File: config.mk
export PLATFORM = ihp-sg13g2
export DESIGN_NAME = eth_tx_arb
export DESIGN_NICKNAME = d
export VERILOG_FILES = /design/src/rtl/eth_tx_arb.sv
export SDC_FILE = /design/constraint.sdc
export NUM_CORES = 1
export LEC_CHECK = 0
export BUFFER_PORTS_ARGS = -buffer_cell sg13g2_buf_4
export CORE_MARGIN = 18
export CORE_UTILIZATION = 52
export CTS_CLUSTER_DIAMETER = 60
export DETAILED_ROUTE_END_ITERATION = 8
export PLACE_DENSITY = 0.71
export SYNTH_ARGS = -nofsm -noshare
export SYNTH_HDL_FRONTEND = slang
export SYNTH_SLANG_ARGS = --single-unit
File: constraint.sdc
create_clock -name Clk -period 1.61 [get_ports Clk]
set_input_delay 0.0805 -clock Clk [delete_from_list [all_inputs] [get_ports Clk]]
set_output_delay 0.0805 -clock Clk [all_outputs]
set_load 0.03 [all_outputs]
File: src/rtl/eth_tx_arb.sv
// Two-requester RMII TX arbiter: grants the TX path, enforces the inter-frame gap and aborts stuck frames.
// Define ETH_TX_ARB_PRIO_EN for fixed priority (Req[0] wins ties); default build is round robin.
module eth_tx_arb #(
  parameter int unsigned pIfg_Cnt     = 48,
  parameter logic [15:0] pTimeout_Cnt = 16'd8192
) (
  input  logic        Clk,
  input  logic        Rst,
  input  logic [1:0]  Req,
  input  logic        Tx_Busy,
  input  logic        Tx_Done,
  output logic [1:0]  Grant,
  output logic        Eth_En,
  output logic        Timeout,
  output logic [1:0]  Arb_State,
  output logic [15:0] Frame_Cnt
);

  typedef enum logic [1:0] {
    S_IDLE  = 2'd0,
    S_START = 2'd1,
    S_BUSY  = 2'd2,
    S_IFG   = 2'd3
  } state_t;

  localparam int unsigned IfgW    = (pIfg_Cnt > 1) ? $clog2(pIfg_Cnt) : 1;
  localparam logic [IfgW-1:0] IfgLast = IfgW'(pIfg_Cnt - 1);
  localparam logic [15:0] WdLast  = pTimeout_Cnt - 16'd1;

  state_t           state_q, state_d;
  logic [1:0]       grant_q, grant_d;
  logic             timeout_q, timeout_d;
  logic [15:0]      frame_cnt_q, frame_cnt_d;
  logic [15:0]      wd_q, wd_d;
  logic [IfgW-1:0]  ifg_q, ifg_d;
`ifndef ETH_TX_ARB_PRIO_EN
  logic             last_q, last_d;
`endif

  logic [1:0] win;
  logic       start_ok;
  logic       done_evt;
  logic       expire_evt;
  logic       ifg_end;

  always_comb begin
    win = 2'b00;
    case (Req)
      2'b01: win = 2'b01;
      2'b10: win = 2'b10;
      2'b11: begin
`ifdef ETH_TX_ARB_PRIO_EN
        win = 2'b01;
`else
        // last_q holds the index of the previous owner; the other requester wins the tie
        win = last_q ? 2'b01 : 2'b10;
`endif
      end
      default: win = 2'b00;
    endcase
  end

  assign start_ok   = (state_q == S_IDLE) && (Req != 2'b00) && !Tx_Busy;
  assign done_evt   = (state_q == S_BUSY) && Tx_Done;
  assign expire_evt = (state_q == S_BUSY) && !Tx_Done && (wd_q == WdLast);
  assign ifg_end    = (state_q == S_IFG) && (ifg_q == IfgLast);

  always_ff @(posedge Clk) begin
    if (Rst) begin
      state_q <= S_IDLE;
    end else begin
      state_q <= state_d;
    end
  end

  always_comb begin
    state_d = state_q;
    case (state_q)
      S_IDLE:  if (start_ok) state_d = S_START;
      S_START: state_d = S_BUSY;
      S_BUSY:  if (done_evt || expire_evt) state_d = S_IFG;
      S_IFG:   if (ifg_end) state_d = S_IDLE;
      default: state_d = S_IDLE;
    endcase
  end

  always_comb begin
    grant_d     = grant_q;
    timeout_d   = 1'b0;
    frame_cnt_d = frame_cnt_q;
    wd_d        = wd_q;
    ifg_d       = ifg_q;
`ifndef ETH_TX_ARB_PRIO_EN
    last_d      = last_q;
`endif
    case (state_q)
      S_IDLE: begin
        wd_d = '0;
        if (start_ok) grant_d = win;
      end
      S_START: begin
        wd_d = wd_q + 16'd1;
      end
      S_BUSY: begin
        // Tx_Done takes precedence over a watchdog expiry in the same cycle
        if (done_evt || expire_evt) begin
          grant_d     = 2'b00;
          wd_d        = '0;
          ifg_d       = '0;
          timeout_d   = expire_evt;
          frame_cnt_d = done_evt ? frame_cnt_q + 16'd1 : frame_cnt_q;
`ifndef ETH_TX_ARB_PRIO_EN
          last_d      = grant_q[1];
`endif
        end else begin
          wd_d = wd_q + 16'd1;
        end
      end
      S_IFG: begin
        ifg_d = ifg_end ? '0 : ifg_q + IfgW'(1);
      end
      default: begin
        grant_d = 2'b00;
      end
    endcase
  end

  always_ff @(posedge Clk) begin
    if (Rst) begin
      grant_q     <= 2'b00;
      timeout_q   <= 1'b0;
      frame_cnt_q <= '0;
      wd_q        <= '0;
      ifg_q       <= '0;
`ifndef ETH_TX_ARB_PRIO_EN
      last_q      <= 1'b1;
`endif
    end else begin
      grant_q     <= grant_d;
      timeout_q   <= timeout_d;
      frame_cnt_q <= frame_cnt_d;
      wd_q        <= wd_d;
      ifg_q       <= ifg_d;
`ifndef ETH_TX_ARB_PRIO_EN
      last_q      <= last_d;
`endif
    end
  end

  assign Grant     = grant_q;
  assign Eth_En    = (state_q == S_START);
  assign Timeout   = timeout_q;
  assign Arb_State = state_q;
  assign Frame_Cnt = frame_cnt_q;

endmodule

==> summary.txt <==
Outcome
  • Status: completed

Synth
  • Yosys cell types: 28
  • Count leader, synth: dfrbpq_1
  • Post-synth top cells: dfrbpq_1, o21ai_1, nor2_1
  • Seq cells post-synth: 44
  • Ys flop type: dfrbpq_1
  • Synth top area share: 0.489
  • Top cells by area, synth: dfrbpq_1, o21ai_1, nor2_1, a21oi_1, nand2_1
  • Mean Syn Cell Area: 15.2 um2
  • Sequential share of the synthesized area: 0.489
  • Yosys Warn Count: 1
  • Post-Syn Area: about 4400 um2
  • Cells after Synth: ~290
  • Biggest area consumer among synthesized cells: dfrbpq_1

Finish
  • Area growth from synthesis to layout: 21.6%
  • ANT cells: 0
  • Share of layout cells above drive strength 1: 0.104
  • Filler cells: 461
  • Final core occ: 0.644
  • Final cell count without fillers: 384
  • Reg area: approximately 2200 um2
  • Multi-input gate area: 2070 um2
  • Nets: 388
  • Design area: 5350 um2

Critical path
  • Slowest CP cell: o21ai_1
  • Worst path bufs/invs: 0
  • Worst setup SP type: flip-flop
  • CP Max Fanout: 5
  • Cell mode on critical path: o21ai_1
  • Worst EP arrival: 1.53 ns
  • Kind of critical path: flip-flop to flip-flop
  • Worst-path cell chain: nand4_1 -> nor4_2 -> a21oi_2 -> o21ai_1 -> o21ai_1
  • CP Capture Type: flip-flop
  • Required @ worst endpoint: 1.72 ns
  • Crit path max-delay family: compound AO/OA/AOI/OAI gates
  • Crit-path max cell delay: 0.29 ns

Place
  • Area after DPL: 5190 um2
  • Post-placement cell count: 370
  • I/O Buffers: 27
  • Gpl congestion: ~0.44
  • Post-DP HPWL: approximately 6.0 mm

Clock network
  • H-tree depth: 3
  • Clk sinks: 44
  • Hold buffers post-CTS: 0
  • CTS max path bufs: 2
  • Clk slew on worst S/H paths: 0.05 ns
  • CTS tree: built
  • Post-CTS Repair Setup Buffers: 0
  • Post-CTS resize count: 0
  • Worst-Skew Late Latency: between 0.2 and 0.25 ns
  • Root Buffer: buf_4
  • TritonCTS buffer count: 9

STA
  • Period utilization: 0.882
  • Pins over their fanout limit: 0
  • Max Clk Rate: 0.704 GHz
  • Fin crit period: 1.42 ns
  • Slew Viols, Final: 0
  • Worst-margin pin slew: between 0.3 and 0.4 ns
  • Fin. Hold Viols: 0
  • Setup TNS Final: 0 ns
  • RSZ-0062 raised after global routing: false
  • Endpoints failing setup: 0
  • Worst Skew: 0.00406 ns
  • Hold WS: 0.116 ns
  • Slew headroom: 0.861

Routing
  • Number of DRC markers in iteration 0: about 150
  • Antenna Nets Post-Route: 0
  • Routed WL per cell: 20.7 um
  • Drt total wl: around 7.9 mm
  • Vias: around 2200
  • Pre-Repair DR Iteration Count: 4
  • DRC: 0
  • Via-to-Cell Ratio: 5.75

GRT
  • Largest net degree at the start of global routing: 9
  • GR Util All Layers: 0.0725
  • Gr ovfl total: 0
  • Initial antenna violation count: 0
  • First-pass GRT wire length: 13.1 mm
  • Vias in the first global route: between 2000 and 2500

Flow run
  • MaxCap Viol Count: 0

Die
  • Die width: 128 um
  • # rows: 24
  • Die Ht: around 130 um
  • Tap Count: 0
  • Die area: 16400 um2
  • I/O pin total: 28
  • Starting Density: 0.529
  • Placeable Area: 8320 um2

Power
  • Cell leakage power: 203 nW
  • Power Density: 396 nW/um2
  • VDD IR max: 4.86 mV

Worst hold path
  • HP Class: primary input to flip-flop
[through the flow]
stage / total power, mW / setup slack, ns
2_1_floorplan: 1.62 / 0.261
3_3_place_gp: 1.67 / 0.253
3_5_place_dp: 1.67 / 0.231
4_1_cts: 2.14 / 0.211
5_1_grt: 2.20 / 0.00250
6_report: 2.12 / 0.190
[path summary, 6_finish.rpt]
| path | startpoint | endpoint | slack (ns) | cells after the start |
|---|---|---|---|---|
| worst min register to register | wd_q[7]$_SDFFE_PP0P_ | wd_q[7]$_SDFFE_PP0P_ | 0.31 | 2 |
| worst max-delay path | wd_q[5]$_SDFFE_PP0P_ | wd_q[5]$_SDFFE_PP0P_ | 0.19 | 5 |
| worst max register to register | wd_q[5]$_SDFFE_PP0P_ | wd_q[5]$_SDFFE_PP0P_ | 0.19 | 5 |
| worst min-delay path | Req[1] | Grant[1]$_SDFFE_PP0P_ | 0.12 | 5 |
[cells by family after synthesis]
| family | count (synthesis) | share of synthesized area |
|---|---|---|
| AO/OA/AOI/OAI | 68 | 0.145 |
| XOR/XNOR | 17 | 0.0560 |
| buffers and inverters | 28 | 0.0396 |
| flip-flops | 44 | 0.489 |
| AND/OR/NAND/NOR | 130 | 0.264 |
| other | 1 | 0.00165 |
| multiplexers | 1 | 0.00412 |
[routing by layer]
metal | global-route usage | wire length (um) | vias up
Metal4 | 0 | 170 | 0
Metal2 | 0.190 | 4300 | 982
Metal1 | - | - | 1180
Metal3 | 0.110 | 3460 | 46
Metal5 | 0 | 0 | -
[cell type report]
type	instances	area share
multi-input cells	216	0.386
clock inverters	4	0.00407
repair buffers	50	0.106
inverters	17	0.0173
clock buffers	9	0.0244
tie cells	44	0.0596
flip-flops and latches	44	0.403
[layout by cell type (no fill, tap or decap)]
cell	n
dfrbpq_1	44
tiehi	44
o21ai_1	43
buf_4	36
nor2_1	34
nand2_1	23
buf_1	22
inv_1	21
a21oi_1	20
nand3_1	13
nor3_1	13
xor2_1	11
nand4_1	10
nor2b_1	6
nand2b_1	6
xnor2_1	6
or2_1	5
and2_1	5
nor4_1	5
nand3b_1	3
and4_1	3
nor4_2	2
a21o_1	2
a221oi_1	2
a21oi_2	1
mux2_1	1
or2_2	1
or3_1	1
dlygate4sd3_1	1
[state kept, by name, indices dropped and copies added (netlist names)]
signal	cells
ifg_q	6
Arb_State	2
Timeout	1
last_q	1
wd_q	16
Frame_Cnt	16
Grant	2
[report_power, final]
| group | total, mW | switching, mW | internal [mW] |
|---|---|---|---|
| logic | 0.159 | 0.102 | 0.0569 |
| registers | 1.50 | 0.00980 | 1.49 |
| clock network | 0.464 | 0.251 | 0.213 |
| total | 2.12 | 0.363 | 1.76 |
[worst reg2reg max path, stage by stage, from the launching register on]
cell and delay, ns:
dfrbpq_1 0.23, nand4_1 0.25, nor4_2 0.25, a21oi_2 0.14
o21ai_1 0.29, o21ai_1 0.12
(Power assumes the default switching activity.)
